--- src/rtl/inst_mem_arbiter_pkg.sv ---
// Shared types and constants for the instruction-memory arbiter.
// Holds the grant-state encoding, the chip-enable levels and the alignment helper.
package inst_mem_arbiter_pkg;

  typedef enum logic [1:0] {
    ST_IDLE = 2'b00,
    ST_IF   = 2'b01,
    ST_DBG  = 2'b10,
    ST_ERR  = 2'b11
  } arb_state_e;

  localparam logic CHIP_ENABLE  = 1'b1;
  localparam logic CHIP_DISABLE = 1'b0;
  localparam int   CNT_W        = 4;

  function automatic logic is_word_aligned(input logic [1:0] lsb);
    return lsb == 2'b00;
  endfunction

endpackage

--- src/rtl/inst_mem_arbiter_if.sv ---
// Fetch, debug and memory signals of the instruction-memory arbiter.
// The slave view belongs to the arbiter; the master view to its environment.
interface inst_mem_arbiter_if #(
  parameter int ADDR_W = 32,
  parameter int DATA_W = 32
);
  logic              if_req;
  logic [ADDR_W-1:0] if_addr;
  logic              if_flush;
  logic              if_stall;
  logic              if_valid;
  logic [DATA_W-1:0] if_inst;
  logic              dbg_req;
  logic [ADDR_W-1:0] dbg_addr;
  logic              dbg_we;
  logic [DATA_W-1:0] dbg_wdata;
  logic              dbg_gnt;
  logic              dbg_valid;
  logic [DATA_W-1:0] dbg_rdata;
  logic              dbg_err;
  logic              mem_ce;
  logic [ADDR_W-1:0] mem_addr;
  logic [DATA_W-1:0] mem_inst;
  logic              mem_we;
  logic [DATA_W-1:0] mem_wdata;

  modport slave (
    input  if_req, if_addr, if_flush, dbg_req, dbg_addr, dbg_we, dbg_wdata, mem_inst,
    output if_stall, if_valid, if_inst, dbg_gnt, dbg_valid, dbg_rdata, dbg_err,
           mem_ce, mem_addr, mem_we, mem_wdata
  );

  modport master (
    output if_req, if_addr, if_flush, dbg_req, dbg_addr, dbg_we, dbg_wdata, mem_inst,
    input  if_stall, if_valid, if_inst, dbg_gnt, dbg_valid, dbg_rdata, dbg_err,
           mem_ce, mem_addr, mem_we, mem_wdata
  );
endinterface

--- src/rtl/inst_mem_arbiter.sv ---
// Shares the async-read instruction memory between fetch and debug, with bounded debug priority.
// Optional program loading through the debug port is enabled by INST_ARB_LOAD_EN.
module inst_mem_arbiter
  import inst_mem_arbiter_pkg::*;
#(
  parameter int ADDR_W        = 32,
  parameter int DATA_W        = 32,
  parameter int MAX_DBG_BURST = 4
) (
  input logic clk,
  input logic rst,
  inst_mem_arbiter_if.slave bus
);

  localparam logic [CNT_W-1:0] CNT_MAX = CNT_W'(MAX_DBG_BURST);

  arb_state_e        r_state;
  logic [CNT_W-1:0]  r_cnt;
  logic              r_err_pend;
  logic              r_if_flush;
  logic [DATA_W-1:0] r_if_inst;
  logic [DATA_W-1:0] r_dbg_rdata;

  logic              w_dbg_aligned;
  logic              w_if_gnt;
  logic              w_dbg_mem;
  logic              w_dbg_misal;
  logic              w_dbg_write;
  logic [ADDR_W-1:0] w_mem_addr;

  assign w_dbg_aligned = is_word_aligned(bus.dbg_addr[1:0]);

`ifdef INST_ARB_LOAD_EN
  assign w_dbg_write   = w_dbg_mem && bus.dbg_we;
  assign bus.mem_we    = w_dbg_write;
  assign bus.mem_wdata = w_dbg_write ? bus.dbg_wdata : '0;
`else
  logic w_unused_load;
  assign w_unused_load = ^{bus.dbg_we, bus.dbg_wdata};
  assign w_dbg_write   = 1'b0;
  assign bus.mem_we    = 1'b0;
  assign bus.mem_wdata = '0;
`endif

  // NOTE: every always_comb output gets a default first so no path can infer a latch.
  always_comb begin
    w_if_gnt    = 1'b0;
    w_dbg_mem   = 1'b0;
    w_dbg_misal = 1'b0;
    if (rst) begin
      w_if_gnt    = bus.if_req && (!bus.dbg_req || !w_dbg_aligned || r_cnt == CNT_MAX);
      w_dbg_mem   = bus.dbg_req && w_dbg_aligned && !w_if_gnt;
      w_dbg_misal = bus.dbg_req && !w_dbg_aligned;
    end
  end

  always_comb begin
    w_mem_addr = '0;
    if (w_if_gnt)       w_mem_addr = bus.if_addr;
    else if (w_dbg_mem) w_mem_addr = bus.dbg_addr;
  end

  assign bus.mem_ce   = (w_if_gnt || w_dbg_mem) ? CHIP_ENABLE : CHIP_DISABLE;
  assign bus.mem_addr = w_mem_addr;
  assign bus.dbg_gnt  = w_dbg_mem || w_dbg_misal;
  assign bus.if_stall = rst && bus.if_req && !w_if_gnt;

  // NOTE: sequential state uses non-blocking assignments so every flop samples pre-edge values.
  always_ff @(posedge clk) begin
    if (!rst) begin
      r_state     <= ST_IDLE;
      r_cnt       <= '0;
      r_err_pend  <= 1'b0;
      r_if_flush  <= 1'b0;
      r_if_inst   <= '0;
      r_dbg_rdata <= '0;
    end else begin
      if (w_if_gnt)         r_state <= ST_IF;
      else if (w_dbg_mem)   r_state <= ST_DBG;
      else if (w_dbg_misal) r_state <= ST_ERR;
      else                  r_state <= ST_IDLE;

      // A misaligned request that lost to fetch is still answered next cycle.
      r_err_pend <= w_if_gnt && w_dbg_misal;
      r_if_flush <= bus.if_flush;

      if (w_if_gnt || !bus.if_req)              r_cnt <= '0;
      else if (w_dbg_mem && r_cnt != CNT_MAX)   r_cnt <= r_cnt + 1'b1;

      if (w_if_gnt && !bus.if_flush)   r_if_inst   <= bus.mem_inst;
      if (w_dbg_mem && !w_dbg_write)   r_dbg_rdata <= bus.mem_inst;
    end
  end

  assign bus.if_valid  = (r_state == ST_IF) && !r_if_flush;
  assign bus.dbg_valid = (r_state == ST_DBG) || (r_state == ST_ERR) || r_err_pend;
  assign bus.dbg_err   = (r_state == ST_ERR) || r_err_pend;
  assign bus.if_inst   = r_if_inst;
  assign bus.dbg_rdata = r_dbg_rdata;

endmodule

--- src/flat_wrapper.sv ---
// flat-port wrapper written by rule: the top's interface ports become plain ports
module inst_mem_arbiter_flat import inst_mem_arbiter_pkg::*;
#(
  parameter int ADDR_W        = 32,
  parameter int DATA_W        = 32,
  parameter int MAX_DBG_BURST = 4
)
  (clk, rst, bus_if_req, bus_if_addr, bus_if_flush, bus_dbg_req, bus_dbg_addr, bus_dbg_we, bus_dbg_wdata, bus_mem_inst, bus_if_stall, bus_if_valid, bus_if_inst, bus_dbg_gnt, bus_dbg_valid, bus_dbg_rdata, bus_dbg_err, bus_mem_ce, bus_mem_addr, bus_mem_we, bus_mem_wdata);
  inst_mem_arbiter_if #(.ADDR_W(ADDR_W), .DATA_W(DATA_W)) bus_i ();
  input logic clk;
  input logic rst;
  input wire logic [$bits(bus_i.if_req)-1:0] bus_if_req;
  input wire logic [$bits(bus_i.if_addr)-1:0] bus_if_addr;
  input wire logic [$bits(bus_i.if_flush)-1:0] bus_if_flush;
  input wire logic [$bits(bus_i.dbg_req)-1:0] bus_dbg_req;
  input wire logic [$bits(bus_i.dbg_addr)-1:0] bus_dbg_addr;
  input wire logic [$bits(bus_i.dbg_we)-1:0] bus_dbg_we;
  input wire logic [$bits(bus_i.dbg_wdata)-1:0] bus_dbg_wdata;
  input wire logic [$bits(bus_i.mem_inst)-1:0] bus_mem_inst;
  output wire logic [$bits(bus_i.if_stall)-1:0] bus_if_stall;
  output wire logic [$bits(bus_i.if_valid)-1:0] bus_if_valid;
  output wire logic [$bits(bus_i.if_inst)-1:0] bus_if_inst;
  output wire logic [$bits(bus_i.dbg_gnt)-1:0] bus_dbg_gnt;
  output wire logic [$bits(bus_i.dbg_valid)-1:0] bus_dbg_valid;
  output wire logic [$bits(bus_i.dbg_rdata)-1:0] bus_dbg_rdata;
  output wire logic [$bits(bus_i.dbg_err)-1:0] bus_dbg_err;
  output wire logic [$bits(bus_i.mem_ce)-1:0] bus_mem_ce;
  output wire logic [$bits(bus_i.mem_addr)-1:0] bus_mem_addr;
  output wire logic [$bits(bus_i.mem_we)-1:0] bus_mem_we;
  output wire logic [$bits(bus_i.mem_wdata)-1:0] bus_mem_wdata;
  assign bus_i.if_req = bus_if_req;
  assign bus_i.if_addr = bus_if_addr;
  assign bus_i.if_flush = bus_if_flush;
  assign bus_i.dbg_req = bus_dbg_req;
  assign bus_i.dbg_addr = bus_dbg_addr;
  assign bus_i.dbg_we = bus_dbg_we;
  assign bus_i.dbg_wdata = bus_dbg_wdata;
  assign bus_i.mem_inst = bus_mem_inst;
  assign bus_if_stall = bus_i.if_stall;
  assign bus_if_valid = bus_i.if_valid;
  assign bus_if_inst = bus_i.if_inst;
  assign bus_dbg_gnt = bus_i.dbg_gnt;
  assign bus_dbg_valid = bus_i.dbg_valid;
  assign bus_dbg_rdata = bus_i.dbg_rdata;
  assign bus_dbg_err = bus_i.dbg_err;
  assign bus_mem_ce = bus_i.mem_ce;
  assign bus_mem_addr = bus_i.mem_addr;
  assign bus_mem_we = bus_i.mem_we;
  assign bus_mem_wdata = bus_i.mem_wdata;
  inst_mem_arbiter #(.ADDR_W(ADDR_W), .DATA_W(DATA_W), .MAX_DBG_BURST(MAX_DBG_BURST)) u_core (.clk(clk), .rst(rst), .bus(bus_i));
endmodule
--- config.mk ---
export PLATFORM = asap7
export DESIGN_NAME = inst_mem_arbiter_flat
export DESIGN_NICKNAME = d
export VERILOG_FILES = /design/src/rtl/inst_mem_arbiter_pkg.sv /design/src/rtl/inst_mem_arbiter_if.sv /design/src/rtl/inst_mem_arbiter.sv /design/src/flat_wrapper.sv
export SDC_FILE = /design/constraint.sdc
export NUM_CORES = 1
export LEC_CHECK = 0
export BUFFER_PORTS_ARGS = -buffer_cell BUFx2_ASAP7_75t_R
export CORE_ASPECT_RATIO = 0.6
export CORE_UTILIZATION = 41
export CORNER = TC
export CTS_BUF_LIST = BUFx2_ASAP7_75t_R BUFx4_ASAP7_75t_R BUFx8_ASAP7_75t_R
export DETAILED_ROUTE_END_ITERATION = 7
export GPL_ROUTABILITY_DRIVEN = 0
export GPL_TIMING_DRIVEN = 0
export PLACE_DENSITY = 0.91
export SYNTH_ARGS = -nofsm -noshare
export SYNTH_HDL_FRONTEND = slang
export SYNTH_SLANG_ARGS = --single-unit
--- constraint.sdc ---
# times in ps, capacitances in fF
create_clock -name clk -period 234 [get_ports clk]
set_input_delay 23.4 -clock clk [delete_from_list [all_inputs] [get_ports clk]]
set_output_delay 23.4 -clock clk [all_outputs]
set_load 2 [all_outputs]
--- asap7_excerpts/config.mk ---
# Some lines of asap7/config.mk
# The design's config.mk overrides what is set with ?=.
export DONT_USE_CELLS          = *x1p*_ASAP7* *xp*_ASAP7*
export DONT_USE_CELLS          += SDF* ICG*
export IO_PLACER_H             ?= M4
export IO_PLACER_V             ?= M5
export MIN_ROUTING_LAYER       ?= M2
export MIN_CLK_ROUTING_LAYER   ?= M4
export MAX_ROUTING_LAYER       ?= M7
--- asap7_excerpts/tech.lef ---
# Some lines of asap7/lef/asap7_tech_1x_201209.lef
LAYER M2
  TYPE ROUTING ;
  DIRECTION HORIZONTAL ;
  WIDTH 0.018 ;
  PITCH 0.045 0.036 ;
END M2
LAYER M3
  TYPE ROUTING ;
  DIRECTION VERTICAL ;
  PITCH 0.036 ;
  WIDTH 0.018 ;
END M3
LAYER M4
  TYPE ROUTING ;
  DIRECTION HORIZONTAL ;
  PITCH 0.048 ;
  WIDTH 0.024 ;
END M4
LAYER M5
  TYPE ROUTING ;
  DIRECTION VERTICAL ;
  PITCH 0.048 ;
  WIDTH 0.024 ;
END M5
LAYER M6
  TYPE ROUTING ;
  DIRECTION HORIZONTAL ;
  PITCH 0.064 ;
  WIDTH 0.032 ;
END M6
LAYER M7
  TYPE ROUTING ;
  DIRECTION VERTICAL ;
  PITCH 0.064 ;
  WIDTH 0.032 ;
  TYPE ROUTING ;
  DIRECTION VERTICAL ;
END M7
# Some lines of asap7/lef/asap7sc7p5t_28_R_1x_220121a.lef
SITE asap7sc7p5t
  CLASS CORE ;
  SIZE 0.054 BY 0.270 ;
END asap7sc7p5t
--- asap7_excerpts/setRC.tcl ---
# Some lines of asap7/setRC.tcl
# kohm/um and fF/um, for estimates until the routed wires are extracted.
set_layer_rc -layer M2 -resistance 4.62311E-02 -capacitance 1.84542E-01
set_layer_rc -layer M3 -resistance 3.63251E-02 -capacitance 1.53955E-01
set_layer_rc -layer M4 -resistance 2.03083E-02 -capacitance 1.89434E-01
set_layer_rc -layer M5 -resistance 1.93005E-02 -capacitance 1.71593E-01
set_layer_rc -layer M6 -resistance 1.18619E-02 -capacitance 1.76146E-01
set_layer_rc -layer M7 -resistance 1.25311E-02 -capacitance 1.47030E-01
set_wire_rc -signal -resistance 3.23151E-02 -capacitance 1.73323E-01
set_wire_rc -clock -resistance 5.13971E-02 -capacitance 1.44549E-01
--- asap7_excerpts/cells.lib ---
/* Parts of the Liberty data used for synthesis and timing (excerpt, values as in the source). It
   holds, for a selection of cell families, the type with the most instances after synthesis (run
   1). It also covers part of the worst setup path after synthesis (run 1). Some of that path's arcs
   have their delay table, with only the index points near the path's slews and loads. Of an arc's
   conditions, only those that set its delay on the path are kept. The other tables are samples, cut
   to their first index points. Units and nominal conditions, the same in each file, are given once.
   Other cells, attributes and tables are omitted. */
/* asap7/lib/NLDM/asap7sc7p5t_AO_RVT_TT_nldm_211120.lib.gz */
library (asap7sc7p5t_AO_RVT_TT_nldm_211120) {
  delay_model : table_lookup;
  capacitive_load_unit (1,ff);
  leakage_power_unit : "1pW";
  time_unit : "1ps";
  voltage_unit : "1V";
  input_threshold_pct_fall : 50;
  input_threshold_pct_rise : 50;
  nom_temperature : 25;
  nom_voltage : 0.7;
  output_threshold_pct_fall : 50;
  output_threshold_pct_rise : 50;
  slew_lower_threshold_pct_fall : 10;
  slew_lower_threshold_pct_rise : 10;
  slew_upper_threshold_pct_fall : 90;
  slew_upper_threshold_pct_rise : 90;
  operating_conditions (PVT_0P7V_25C) {
    process : 1;
    temperature : 25;
    voltage : 0.7;
  }
  lu_table_template (delay_template_7x7_x1) {
    variable_1 : input_net_transition;
    variable_2 : total_output_net_capacitance;
  }
  power_lut_template (power_template_7x7_x1) {
    variable_1 : input_transition_time;
    variable_2 : total_output_net_capacitance;
  }
  cell (AO21x1_ASAP7_75t_R) {
    area : 0.08748;
    leakage_power () {
      value : 121.333;
    }
    pin (Y) {
      direction : output;
      function : "(A1 * A2) + (B)";
      max_capacitance : 46.08;
      internal_power () {
        related_pin : "B";
        when : "(!A1 * !A2)";
        rise_power (power_template_7x7_x1) {
          index_1 ("5, 10, 20");
          index_2 ("0.72, 1.44, 2.88");
          values ( \
            "0.101072, 0.105126, 0.108445", \
            "0.096912, 0.100737, 0.104178", \
            "0.092836, 0.0960597, 0.100402" \
          );
        }
      }
    }
    pin (A1) {
      direction : input;
      capacitance : 0.556025;
      rise_capacitance : 0.556025;
      fall_capacitance : 0.547479;
    }
    pin (A2) {
      direction : input;
      capacitance : 0.57002;
      rise_capacitance : 0.57002;
      fall_capacitance : 0.56961;
    }
    pin (B) {
      direction : input;
      capacitance : 0.570737;
      rise_capacitance : 0.56451;
      fall_capacitance : 0.570737;
    }
  }
  cell (AO32x1_ASAP7_75t_R) {
    area : 0.11664;
    pin (Y) {
      direction : output;
      function : "(A1 * A2 * A3) + (B1 * B2)";
      max_capacitance : 46.08;
      timing () {
        related_pin : "B1";
        timing_sense : positive_unate;
        timing_type : combinational;
        when : "(A1 * A2 * !A3 * B2)";
        cell_fall (delay_template_7x7_x1) {
          index_1 ("10, 20");
          index_2 ("1.44, 2.88");
          values ( \
            "33.0748, 38.6973", \
            "35.9005, 41.6236" \
          );
        }
      }
    }
    pin (A1) {
      direction : input;
      capacitance : 0.502399;
      rise_capacitance : 0.498511;
      fall_capacitance : 0.502399;
    }
    pin (A2) {
      direction : input;
      capacitance : 0.416872;
      rise_capacitance : 0.416872;
      fall_capacitance : 0.413182;
    }
    pin (A3) {
      direction : input;
      capacitance : 0.465327;
      rise_capacitance : 0.465327;
      fall_capacitance : 0.461051;
    }
    pin (B1) {
      direction : input;
      capacitance : 0.443051;
      rise_capacitance : 0.443051;
      fall_capacitance : 0.443037;
    }
    pin (B2) {
      direction : input;
      capacitance : 0.401133;
      rise_capacitance : 0.401133;
      fall_capacitance : 0.395474;
    }
  }
}
/* asap7/lib/NLDM/asap7sc7p5t_INVBUF_RVT_TT_nldm_220122.lib.gz */
library (asap7sc7p5t_INVBUF_RVT_TT_nldm_211120) {
  lu_table_template (delay_template_7x7_x1) {
    variable_1 : input_net_transition;
    variable_2 : total_output_net_capacitance;
  }
  cell (BUFx6f_ASAP7_75t_R) {
    area : 0.1458;
    pin (Y) {
      direction : output;
      function : "A";
      max_capacitance : 184.32;
      timing () {
        related_pin : "A";
        timing_sense : positive_unate;
        timing_type : combinational;
        cell_fall (delay_template_7x7_x1) {
          index_1 ("10, 20, 40, 80");
          index_2 ("2.88, 5.76, 11.52");
          values ( \
            "17.6858, 19.9362, 23.7036", \
            "21.2604, 23.4789, 27.2467", \
            "27.2737, 29.6023, 33.501", \
            "35.5785, 38.1133, 42.1747" \
          );
        }
      }
    }
    pin (A) {
      direction : input;
      capacitance : 1.20287;
      rise_capacitance : 1.20169;
      fall_capacitance : 1.20287;
    }
  }
  cell (INVx1_ASAP7_75t_R) {
    area : 0.04374;
    leakage_power () {
      value : 51.1588;
    }
    pin (Y) {
      direction : output;
      function : "!A";
      max_capacitance : 46.08;
    }
    pin (A) {
      direction : input;
      capacitance : 0.619928;
      rise_capacitance : 0.619928;
      fall_capacitance : 0.619647;
    }
  }
}
/* asap7/lib/NLDM/asap7sc7p5t_SEQ_RVT_TT_nldm_220123.lib */
library (asap7sc7p5t_SEQ_RVT_TT_nldm_220123) {
  lu_table_template (delay_template_7x7) {
    variable_1 : input_net_transition;
    variable_2 : total_output_net_capacitance;
  }
  power_lut_template (passive_power_template_7x1) {
    variable_1 : input_transition_time;
  }
  cell (DFFHQNx1_ASAP7_75t_R) {
    area : 0.2916;
    leakage_power () {
      value : 229.737;
    }
    pin (QN) {
      direction : output;
      function : "IQN";
      max_capacitance : 46.08;
      timing () {
        related_pin : "CLK";
        timing_sense : non_unate;
        timing_type : rising_edge;
        cell_rise (delay_template_7x7) {
          index_1 ("5, 10");
          index_2 ("2.88, 5.76, 11.52");
          values ( \
            "59.6949, 73.0025, 96.6372", \
            "61.4278, 74.7336, 98.3684" \
          );
        }
      }
    }
    pin (CLK) {
      direction : input;
      capacitance : 0.474736;
      rise_capacitance : 0.474467;
      fall_capacitance : 0.474736;
      internal_power () {
        when : "(!D * !QN)";
        fall_power (passive_power_template_7x1) {
          index_1 ("5, 10, 20");
          values ( \
            "0.573837, 0.570405, 0.564506" \
          );
        }
      }
    }
    pin (D) {
      direction : input;
      capacitance : 0.558822;
      rise_capacitance : 0.558822;
      fall_capacitance : 0.555706;
    }
    ff (IQN,IQNN) {
      clocked_on : "CLK";
      next_state : "!D";
    }
  }
}
/* asap7/lib/NLDM/asap7sc7p5t_SIMPLE_RVT_TT_nldm_211120.lib.gz */
library (asap7sc7p5t_SIMPLE_RVT_TT_nldm_211120) {
  lu_table_template (delay_template_7x7_x1) {
    variable_1 : input_net_transition;
    variable_2 : total_output_net_capacitance;
  }
  cell (AND2x2_ASAP7_75t_R) {
    area : 0.08748;
    pin (Y) {
      direction : output;
      function : "(A * B)";
      max_capacitance : 92.16;
      timing () {
        related_pin : "B";
        timing_sense : positive_unate;
        timing_type : combinational;
        cell_rise (delay_template_7x7_x1) {
          index_1 ("20, 40, 80");
          index_2 ("1.44, 2.88, 5.76");
          values ( \
            "24.0901, 27.6689, 33.958", \
            "29.1856, 32.8519, 39.2134", \
            "35.9253, 39.6315, 46.0417" \
          );
        }
      }
    }
    pin (A) {
      direction : input;
      capacitance : 0.483326;
      rise_capacitance : 0.483326;
      fall_capacitance : 0.470103;
    }
    pin (B) {
      direction : input;
      capacitance : 0.526322;
      rise_capacitance : 0.526025;
      fall_capacitance : 0.526322;
    }
  }
  cell (NOR3x2_ASAP7_75t_R) {
    area : 0.2916;
    pin (Y) {
      direction : output;
      function : "(!A * !B * !C)";
      max_capacitance : 92.16;
      timing () {
        related_pin : "C";
        timing_sense : negative_unate;
        timing_type : combinational;
        cell_fall (delay_template_7x7_x1) {
          index_1 ("10, 20, 40, 80");
          index_2 ("5.76, 11.52");
          values ( \
            "21.2708, 30.9229", \
            "24.6002, 34.3938", \
            "31.8341, 41.7096", \
            "42.9806, 55.1298" \
          );
        }
      }
    }
    pin (A) {
      direction : input;
      capacitance : 2.66285;
      rise_capacitance : 2.66285;
      fall_capacitance : 2.65501;
    }
    pin (B) {
      direction : input;
      capacitance : 2.60414;
      rise_capacitance : 2.50222;
      fall_capacitance : 2.60414;
    }
    pin (C) {
      direction : input;
      capacitance : 2.40228;
      rise_capacitance : 2.28919;
      fall_capacitance : 2.40228;
    }
  }
}
-- After elaboration in Yosys (flattened, before gate mapping)
Cells that the tools add are included.
Widths: inputs -> output; s select.
- add/sub/neg operators: 1
- equal/unequal tests: 5
- mux-type cells: 9
- bitwise operators: 1
- reduce and logical (&&, ||, !) cells: 28
- operators by type and width (kind ; number):
    $mux 32 ; 2
    $logic_and 1x1->1 ; 10
    $logic_or 1x1->1 ; 8
    $logic_not 1->1 ; 7
    $mux 1 ; 5
    $add 4x1->4 const B ; 1
    $eq 2x2->1 const B ; 2
    $eq 4x3->1 const B ; 1
    $mux 2 ; 2
    $ne 4x3->1 const B ; 1
    $reduce_or 2->1 ; 2
    $eq 2x1->1 const B ; 1
    $logic_not 2->1 ; 1
    $not 1->1 ; 1
- register bits after elaboration: 72
- output and inout port bits: 135

-- Logic depth before layout (Yosys ltp)
Gate-level depths: netlist (run 1).
- depth in word-level cells: 10
- gate-level depth with buffers: 5
- mapped depth without buffers: 4

-- Worst setup path after synthesis (run 1)
No wires, ideal clock.
- path type: register to output
- start point: reg u_core.r_cnt[0]
- end point: out bus_mem_addr[25]
- data arrival time: 235.0 ps
- required time: 210.6 ps
- path slack: -24.4 ps
- stages on the path, launching flop included: 6
- path buffers: 1
- cells stage by stage: DFFHQNx1 > AND2x2 > AND4x2 > NOR3x2 > BUFx6f > AO32x1
- word-level cells in the longest chain between the ends: 8
- elaborated cells on any way between the ends: 9
- classes of those cells: eq/ne: 1; mux: 4; reduce/logical: 4
- RTL lines (item ; RTL line ; source):
    from (decl) ; inst_mem_arbiter.sv:18 ; logic [CNT_W-1:0] r_cnt;
    from (signal assigned) ; inst_mem_arbiter.sv:88 ; else if (w_dbg_mem && r_cnt != CNT_MAX) r_cnt <= r_cnt + 1'b1;
    $eq 4x3->1 (*) ; inst_mem_arbiter.sv:51 ; w_if_gnt = bus.if_req && (!bus.dbg_req || !w_dbg_aligned || r_cnt == CNT_MAX);
    $logic_or 1x1->1 (*) ; inst_mem_arbiter.sv:51 ;
    $logic_and 1x1->1 (*) ; inst_mem_arbiter.sv:51 ;
    $logic_not 1->1 ; inst_mem_arbiter.sv:52 ; w_dbg_mem = bus.dbg_req && w_dbg_aligned && !w_if_gnt;
    $logic_and 1x1->1 ; inst_mem_arbiter.sv:52 ;
    $mux 1 ; inst_mem_arbiter.sv:50 ; if (rst) begin
    $mux 32 ; inst_mem_arbiter.sv:60 ; else if (w_dbg_mem) w_mem_addr = bus.dbg_addr;
    $mux 32 (*) ; inst_mem_arbiter.sv:59 ; if (w_if_gnt) w_mem_addr = bus.if_addr;
    to (decl) ; flat_wrapper.sv:28 ; output wire logic [$bits(bus_i.mem_addr)-1:0] bus_mem_addr;
Every way passes the cells marked *; elsewhere a longest branch is shown, timed or not.

-- Worst setup path after layout (run 1)
- start point: reg u_core.r_cnt[0]
- end point: out bus_mem_addr[10]
The elaborated chain is that of the path after synthesis.

-- Cells and area after synthesis (run 1), for the excerpt's cell types
- cells by type (cell ; number ; total area (µm²)):
    DFFHQNx1 ; 72 ; 20.995
    INVx1 ; 69 ; 3.018
    AO21x1 ; 66 ; 5.774
    AND2x2 ; 38 ; 3.324
    AO32x1 ; 30 ; 3.499
    BUFx6f ; 3 ; 0.437
    NOR3x2 ; 1 ; 0.292
    types not in the excerpt (15) ; 156 ; 15.032
    all cells ; 435 ; 52.371

-- Slew, load and delay along the worst setup path after synthesis (run 1)
No wires, ideal clock.
- path type: register to output
- clock arrival at the launching flip-flop: 0.0 ps
- arc by arc (cell ; arc ; edge in and out ; slew at the input (ps) ; fanout ; output load (fF) ; arc delay (ps)):
    DFFHQNx1 ; CLK to QN ; rise to rise ; 0.0 ; 5 ; 3.66 ; 61.6
    AND2x2 ; B to Y ; rise to rise ; 43.5 ; 2 ; 1.59 ; 30.2
    AND4x2 ; D to Y ; rise to rise ; 13.4 ; 6 ; 4.93 ; 47.5
    NOR3x2 ; C to Y ; rise to fall ; 32.6 ; 10 ; 7.27 ; 31.7
    BUFx6f ; A to Y ; fall to fall ; 38.5 ; 10 ; 4.87 ; 28.4
    AO32x1 ; B1 to Y ; fall to fall ; 11.3 ; 1 ; 2.00 ; 35.6
- data arrival time: 235.0 ps
- required time: 210.6 ps
- path slack: -24.4 ps

==> qor.yml, run 1 <==
relSlewSlack_pct: 76.7
netlist_area_sq_um: 52.4
yosysSeqAreaShare_pct: 40.1
clk_latency_ps: 62
finalWorstPathRequiredPeriod_ps: 326
cp_max_fo: 10
ios: 269
drive_gt1_share_pct: 63.9
path_class: "reg2out"
n_antenna_cell: 0
cts_buffer_depth: 2
cp.arrival_ps: 302
final_hold_viol_count: 0
syn_inst: 435
die_h_um: 10.8
cts_tree: "done"
die_w_um: 16.6
p_per_area_nw_per_um2: 10000
firstDrtPassIters: 4
endpoint_kind: "output port"
holdWs_ps: 2.66
fin_skew_ps: 3.40
setup-tns-final_ps: -3573
drv_slew: 0
io_buffer_count: 202
area_growth_pct: 58.3
hpwlAfterDp_mm: 1.35
ff_latch_area_sq_um: 21.0
ys.flop_type: "DFFHQNx1"
dp_cells: 733
grt-ovfl-total: 0
worst_pin_slew_ps: 74.4
fmax_mhz: 3070
synth_seq_cells: 72
required_ps: 211
rows: 32
grt_pass1_vias: 5522
async_reset_ff_share_pct: 0
coreArea_sq_um: 126
final_cells: 850
cap_violations: 0
path_clk_slew_ps: 23
htreeDepth: 3
power_leakage_nw: 94.5
drtAntennaViolNets: 0
final_common_cell: "BUFx2"
drt_iter0_markers: 179
ir_drop_mv: 3.21
vias: 5696
wl_mm: 1.79
multi_input_area_sq_um: 23.0
root_buffer: "BUFx4"
rsz0062_at_grt: "yes"
fillers: 619
status: "finished with violations"
start_kind: "register"
numCtsBuffers: 9
violations: "negative setup slack"
hold_class: "in2reg"
synth.avg_cell_area_sq_um: 0.120
vias_per_cell: 6.70
grt_max_degree: 13
final_area_sq_um: 82.9
layout_common_cells: "292 x BUFx2, 72 x DFFHQNx1, 69 x INVx1"
reg2reg_setup_slack_ps: -17
fin_nets: 915
die_area_sq_um: 178
synth_cell_type_count: 22
drc: 0
setup_violations: 99
dpl-instance-area_sq_um: 70.4
clock_sinks: 72
track_usage_pct: 11.8
start_util_pct: 41.7
finalCritPeriodShare_pct: 139
setup_ws_ps: -91.8
synth_warnings: 1
drt-wirelength-per-cell_um: 2.10
grt_pass1_wl_mm: 2.69
final_core_util_pct: 66.1
==> metrics by stage <==
stage | power [mW] | setup WS, ps
5_1_grt | 0.851 | -103
3_5_place_dp | 0.573 | -59.8
4_1_cts | 0.825 | -92.1
2_1_floorplan | 0.503 | -19.9
3_3_place_gp | 0.570 | -58.5
6_report | 0.830 | -91.8
==> state kept, by name, summed over array words and instances, names as in the netlist <==
signal / flops
u_core.bus.dbg_rdata: 32
u_core.bus.if_inst: 32
u_core.r_cnt: 4
u_core.r_state: 2
u_core.r_err_pend: 1
u_core.r_if_flush: 1
==> worst max-delay path, stage by stage, from the launching register on <==
cell and delay, ps:
DFFHQNx1 57, AND2x2 25, AND4x2 44, NOR3x2 29, BUFx6f 31, AO32x1 32
BUFx3 21
==> layout make-up <==
cell class	count	share of cell area, %
plain buffers	70	7.93
clock buffers	11	1.41
clock inverters	5	0.457
inverters	69	3.64
multi-input cells	222	27.8
flip-flops and latches	72	25.3
well taps	64	2.25
tie cells	33	1.74
repair buffers	304	29.5
==> final timing paths <==
| check | from | end | cells after the start |
|---|---|---|---|
| max reg2reg | u_core.r_cnt[0] | u_core.bus.dbg_rdata[19] | 7 |
| min reg2reg | u_core.r_cnt[0] | u_core.r_cnt[0] | 2 |
| max | u_core.r_cnt[0] | bus_mem_addr[10] | 6 |
| min | rst | u_core.r_state[1] | 3 |
==> layer usage <==
layer	vias up	wire [um]	share of wire, %	global-route usage [%]
M7	-	0	0	0
M6	0	0	0	0
M5	2	147	8.2	5.35
M4	177	253	14	4.99
M3	559	778	44	22.0
M2	2829	608	34	25.9
M1	2129	-	-	-
==> cells in the mapped netlist, types with 2 or more instances <==
master	number	share of area, %
XOR2x2	2	0.61
OR2x2	4	0.67
AO21x1	66	11
OA211x2	64	14
OAI21x1	3	0.67
AND3x1	7	1.2
DFFHQNx1	72	40
BUFx2	65	9.0
AND2x2	38	6.3
AO32x1	30	6.7
INVx1	69	5.8
BUFx6f	3	0.84
BUFx3	3	0.50
==> cell families (layout without fill, tap and decap cells) <==
kind of cell,Yosys count,after routing,share of synthesized area (%)
DFF,72,72,40.1
buffers and inverters,140,459,16.1
other,1,33,0.0835
and+or+nand+nor,55,55,9.66
xor gates and xnor gates,2,2,0.612
AOI/OAI and AO/OA,165,165,33.4
==> report_power, final <==
part,switching (mW),internal [mW],total (mW),leakage [nW]
logic,0.0957,0.118,0.213,76.7
registers,0.00480,0.382,0.387,16.0
clock network,0.134,0.0962,0.230,1.79
==> what timing repair did <==
action / in CTS / in global routing
endpoints found under the hold margin: 35 / 2
hold buffers: 68 / 2
gates cloned: 7 / 2
setup buffers: 19 / 7
endpoints found under the setup margin: 101 / 104
pin swaps: 5 / 4
gates resized for setup: 89 / 25
(Power assumes the default switching activity.)
==> inputs of run 2 (changes only) <==
--- a/config.mk
+++ b/config.mk
@@ -14,6 +14,7 @@
 export GPL_ROUTABILITY_DRIVEN = 0
 export GPL_TIMING_DRIVEN = 0
 export PLACE_DENSITY = 0.91
+export SKIP_LAST_GASP = 1
 export SYNTH_ARGS = -nofsm -noshare
 export SYNTH_HDL_FRONTEND = slang
 export SYNTH_SLANG_ARGS = --single-unit
==> qor.yml, run 2 (synthesized netlist as in run 1, its figures left out) <==
status: "finished with violations"
violations: "negative setup slack"
cts_buffer_depth: 2  # unchanged
start_util_pct: 41.7  # unchanged
path_clk_slew_ps: 23  # about the same
fillers: 616  # -0.48%
grt_pass1_vias: 5510  # -0.22%
dp_cells: 733  # unchanged
whs_path_depth: 3  # unchanged
cts_tree: "done"
grt_pass1_wl_mm: 2.67  # -0.48%
worst_pin_slew_ps: 75.6  # +1.20 ps
endpoint_kind: "output port"
vias_per_cell: 6.73  # +0.42%
die_area_sq_um: 178  # unchanged
area_growth_pct: 57.1
root_buffer: "BUFx4"
setup_violations: 99  # unchanged
clock_sinks: 72  # unchanged
path_class: "reg2out"
htreeDepth: 3  # unchanged
drt-wirelength-per-cell_um: 2.10  # about the same
wl_m2_um: 606  # -0.33%
wl_m4_um: 251  # -0.79%
r2r_end: "u_core.bus.dbg_rdata[12]"
cp_max_fo: 10  # unchanged
fin_nets: 914  # -0.11%
die_w_um: 16.6  # unchanged
drt_iter0_markers: 162  # -9.5%
layout_common_cells: "316 x BUFx2, 72 x DFFHQNx1, 69 x INVx1"
final_cells: 849  # -0.12%
final_hold_viol_count: 0  # unchanged
numCtsBuffers: 9  # unchanged
power_leakage_nw: 92.5  # -2.1%
hp-start: "rst"
clk_latency_ps: 62  # about the same
r2r_cells: 7  # unchanged
final_core_util_pct: 65.5  # -0.51 points
p_per_area_nw_per_um2: 10100  # +0.36%
grt-ovfl-total: 0  # unchanged
cap_violations: 0  # unchanged
drc: 0  # unchanged
hpwlAfterDp_mm: 1.35  # unchanged
grt_max_degree: 13  # unchanged
wl_mm: 1.78  # -0.17%
finalWorstPathRequiredPeriod_ps: 327  # +1.15 ps
die_h_um: 10.8  # unchanged
drv_slew: 0  # unchanged
power_mw: 0.827  # -0.41%
cp_cell_sequence: "AND2x2, AND4x2, NOR3x2, BUFx6f, AO32x1, BUFx2"
slowest_stage: "DFFHQNx1"
path_buf_inv: 2  # unchanged
dr_wl_m3_um: 781  # +0.39%
start_kind: "register"
io_buffer_count: 202  # unchanged
coreArea_sq_um: 126  # unchanged
max_stage_delay_ps: 58  # about the same
hold_class: "in2reg"
pre_cts_slack_ps: -59.8  # unchanged
setup-tns-final_ps: -3637  # -64.3 ps
vias: 5713  # +0.30%
track_usage_pct: 11.8  # -0.047 points
rows: 32  # unchanged
cp.arrival_ps: 304  # about the same
drtAntennaViolNets: 0  # unchanged
ir_drop_mv: 3.22  # about the same
critPathTopFamily: "simple AND/OR/NAND/NOR gates"
rsz0062_at_grt: "yes"
drive_gt1_share_pct: 63.8  # about the same
required_ps: 211  # about the same
relSlewSlack_pct: 76.4  # -0.38 points
finalCritPeriodShare_pct: 140  # +0.49 points
fin_skew_ps: 3.54  # +0.147 ps
r2r_start: "u_core.r_cnt[0]"
firstDrtPassIters: 4  # unchanged
fmax_mhz: 3060  # -0.35%
n_antenna_cell: 0  # unchanged
setup_ws_ps: -93.0  # -1.15 ps
ios: 269  # unchanged
final_common_cell: "BUFx2"
reg2reg_setup_slack_ps: -18  # about the same
min_to: "u_core.r_state[1]"
-- run 2: worst max-delay path by stage --
stage | startpoint | to | slack [ps] | depth (start not counted)
after floorplan | u_core.r_cnt[0] | bus_mem_addr[25] | -20 | 5
after detailed placement | u_core.r_cnt[0] | bus_mem_ce | -60 | 6
after global routing | u_core.r_cnt[0] | bus_mem_ce | -103 | 6
after CTS | u_core.r_cnt[0] | bus_mem_addr[29] | -92 | 6
after global placement | u_core.r_cnt[0] | bus_mem_ce | -59 | 6
final | u_core.r_cnt[0] | bus_mem_addr[20] | -93 | 6
-- run 2: area by class of cell --
| cell class | count | area, sq um | area share, % |
|---|---|---|---|
| tie cells | 33 | 1.44 | 1.75 |
| flip-flops and latches | 72 | 21.0 | 25.5 |
| clock buffers | 11 | 1.17 | 1.42 |
| repair buffers | 303 | 23.8 | 29.0 |
| clock inverters | 5 | 0.379 | 0.461 |
| inverters | 69 | 3.02 | 3.67 |
| plain buffers | 70 | 6.55 | 7.96 |
| well taps | 64 | 1.87 | 2.27 |
| multi-input cells | 222 | 23.0 | 28.0 |
-- run 2: where the power goes --
part | switching [mW] | internal [mW]
combinational | 0.0954 | 0.114
clock | 0.134 | 0.0962
sequential | 0.00480 | 0.382
total | 0.234 | 0.593
-- run 2: repair_timing --
item | 4_1_cts | 5_1_grt
cloned | 7 | 1
pin swaps | 5 | 2
resized for setup | 66 | 19
hold buffers | 68 | 2
endpoints found under the setup margin | 101 | 104
setup buffers | 19 | 7
hold endpoints to repair | 35 | 2
-- run 2: through the flow --
stage          cell area [sq um]  hold WS (ps)
5_1_grt                     82.3          2.41
6_report                    82.3          2.35
3_3_place_gp                70.4          48.5
2_1_floorplan               53.8          26.8
4_1_cts                     81.3         0.439
3_5_place_dp                70.4          48.8
-- run 2: tightest hold or removal path: stages --
cell and delay (ps):
BUFx2 20, INVx1 20, AOI211x1 15
-- run 2: layer usage --
metal,track usage (%),vias to the layer above
M1,-,2127
M6,0,0
M5,5.37,2
M2,25.8,2842
M7,0,-
M3,21.8,561
M4,4.99,181
==> inputs of run 3 (changes only) <==
--- a/config.mk
+++ b/config.mk
@@ -6,7 +6,7 @@
 export NUM_CORES = 1
 export LEC_CHECK = 0
 export BUFFER_PORTS_ARGS = -buffer_cell BUFx2_ASAP7_75t_R
-export CORE_ASPECT_RATIO = 0.6
+export CORE_ASPECT_RATIO = 0.5
 export CORE_UTILIZATION = 41
 export CORNER = TC
 export CTS_BUF_LIST = BUFx2_ASAP7_75t_R BUFx4_ASAP7_75t_R BUFx8_ASAP7_75t_R
@@ -14,6 +14,7 @@
 export GPL_ROUTABILITY_DRIVEN = 0
 export GPL_TIMING_DRIVEN = 0
 export PLACE_DENSITY = 0.91
+export SETUP_SLACK_MARGIN = 10.0
 export SKIP_LAST_GASP = 1
 export SYNTH_ARGS = -nofsm -noshare
 export SYNTH_HDL_FRONTEND = slang
==> constraint.sdc (replaced) <==
# times in ps, capacitances in fF
create_clock -name clk -period 234 [get_ports clk]
set_input_delay 23.4 -clock clk [delete_from_list [all_inputs] [get_ports clk]]
set_output_delay 23.4 -clock clk [all_outputs]
set_load 10 [all_outputs]
==> qor.yml, run 3 (synthesized netlist as in run 1, its figures left out) <==
status: "finished with violations"
violations: "negative setup slack"
coreArea_sq_um: 125  # -0.62%
cts_tree: "done"
power_mw: 0.923  # +12%
track_usage_pct: 11.1  # -0.70 points
ios: 269  # unchanged
clk_latency_ps: 62  # about the same
final_common_cell: "BUFx2"
drc: 0  # unchanged
grt_pass1_vias: 5390  # -2.2%
drt-wirelength-per-cell_um: 2.23  # +5.9%
layout_common_cells: "290 x BUFx2, 72 x DFFHQNx1, 69 x INVx1"
r2r_start: "u_core.r_cnt[3]"
rows: 29  # -9.4%
hold_class: "in2reg"
cts_buffer_depth: 2  # unchanged
min_to: "u_core.r_state[0]"
cp_max_fo: 10  # unchanged
grt-ovfl-total: 0  # unchanged
whs_path_depth: 3  # unchanged
slowest_stage: "DFFHQNx1"
drt_iter0_markers: 172  # +6.2%
vias_per_cell: 6.93  # +2.9%
io_buffer_count: 202  # unchanged
setup-tns-final_ps: -3812  # -175 ps
die_h_um: 9.99  # -7.1%
cp.depth: 6  # unchanged
worst_pin_slew_ps: 86.1  # +10.5 ps
hp-start: "bus_dbg_req"
path_buf_inv: 2  # unchanged
hpwlAfterDp_mm: 1.23  # -8.9%
path_class: "reg2out"
setup_violations: 85  # -14%
final_area_sq_um: 83.0  # +0.94%
final_cells: 831  # -2.1%
wl_mm: 1.85  # +3.6%
final_hold_viol_count: 0  # unchanged
clock_sinks: 72  # unchanged
numCtsBuffers: 9  # unchanged
drv_slew: 0  # unchanged
critPathTopFamily: "simple AND/OR/NAND/NOR gates"
dp_cells: 727  # -0.82%
drive_gt1_share_pct: 67.5  # +3.7 points
endpoint_kind: "output port"
reg2reg_setup_slack_ps: -26  # -8 ps
drtAntennaViolNets: 0  # unchanged
start_util_pct: 42.0  # +0.26 points
die_area_sq_um: 180  # +0.72%
vias: 5756  # +0.75%
r2r_cells: 8  # +1
grt_max_degree: 11  # -2
n_antenna_cell: 0  # unchanged
area_growth_pct: 58.5
holdWs_ps: 0.487  # -1.86 ps
relSlewSlack_pct: 73.1  # -3.3 points
rsz0062_at_grt: "yes"
firstDrtPassIters: 4  # unchanged
cap_violations: 0  # unchanged
fin_nets: 904  # -1.1%
finalWorstPathRequiredPeriod_ps: 337  # +9.57 ps
die_w_um: 18.0  # +8.4%
fin_skew_ps: 4.13  # +0.585 ps
r2r_end: "u_core.bus.dbg_rdata[24]"
max_stage_delay_ps: 57  # about the same
ir_drop_mv: 4.16  # +29%
setup_ws_ps: -103  # -9.57 ps
p_per_area_nw_per_um2: 11100  # +11%
pre_cts_slack_ps: -78.2  # -18.4 ps
path_clk_slew_ps: 21  # -2 ps
cp.arrival_ps: 313  # +10 ps
fmax_mhz: 2970  # -2.8%
start_kind: "register"
dpl-instance-area_sq_um: 71.1  # +1.0%
finalCritPeriodShare_pct: 144  # +4.1 points
fillers: 459  # -25%
power_leakage_nw: 96.5  # +4.3%
grt_pass1_wl_mm: 2.57  # -4.0%
root_buffer: "BUFx4"
cp_cell_sequence: "AND2x2, AND4x2, NOR3x2, BUFx6f, AO32x2, BUFx4f"
required_ps: 211  # about the same
htreeDepth: 3  # unchanged
final_core_util_pct: 66.6  # +1.0 points
==> run 3: cell count changes in the layout (fill, tap and decap cells not counted), sizes merged <==
| cell | before | now |
|---|---|---|
| BUF | 384 | 376 |
| INV | 74 | 70 |
==> run 3: cell type report <==
cell class	instances	area [sq um]	area share, %
buffer	69	6.18	7.45
clock buffer	13	1.31	1.58
clock inverter	1	0.0583	0.0702
inverter	69	3.02	3.63
multi-input combinational	222	23.8	28.6
sequential	72	21.0	25.3
tap	58	1.69	2.04
tie	33	1.44	1.74
timing repair buffer	294	24.6	29.6
==> run 3: worst max path at each step <==
stage	start	end	slack (ps)
after global placement	u_core.r_cnt[0]	bus_mem_addr[26]	-75
after detailed placement	u_core.r_cnt[0]	bus_mem_addr[26]	-78
final	u_core.r_cnt[3]	bus_mem_addr[23]	-103
after floorplan	u_core.r_cnt[0]	bus_mem_addr[25]	-40
after global routing	u_core.r_cnt[3]	bus_mem_addr[5]	-110
after CTS	u_core.r_cnt[3]	bus_mem_addr[15]	-97
==> run 3: worst min-delay path: stages <==
cell and delay [ps]:
BUFx2 16, AND3x1 18, AO21x1 19
==> run 3: where the power goes <==
part	total (mW)	switching (mW)	internal, mW	leakage (nW)
Clock	0.214	0.117	0.0968	1.57
Combinational	0.321	0.200	0.120	79.0
Sequential	0.388	0.00539	0.383	16.0
==> run 3: repair_timing <==
item | 4_1_cts | 5_1_grt
endpoints found under the setup margin | 100 | 98
endpoints found under the hold margin | 35 | 24
resized for setup | 101 | 25
pin swaps | 10 | 4
hold buffers | 41 | 24
setup buffers | 15 | 11
cloned | 2 | 3
==> run 3: layer usage <==
layer | routed length (um) | share of wire (%) | track usage [%] | up-vias
M1 | - | - | - | 2105
M2 | 526 | 28 | 19.6 | 2829
M3 | 872 | 47 | 23.4 | 660
M4 | 311 | 17 | 6.47 | 160
M5 | 138 | 7.5 | 4.63 | 2
M6 | 0 | 0 | 0 | 0
M7 | 0 | 0 | 0 | -
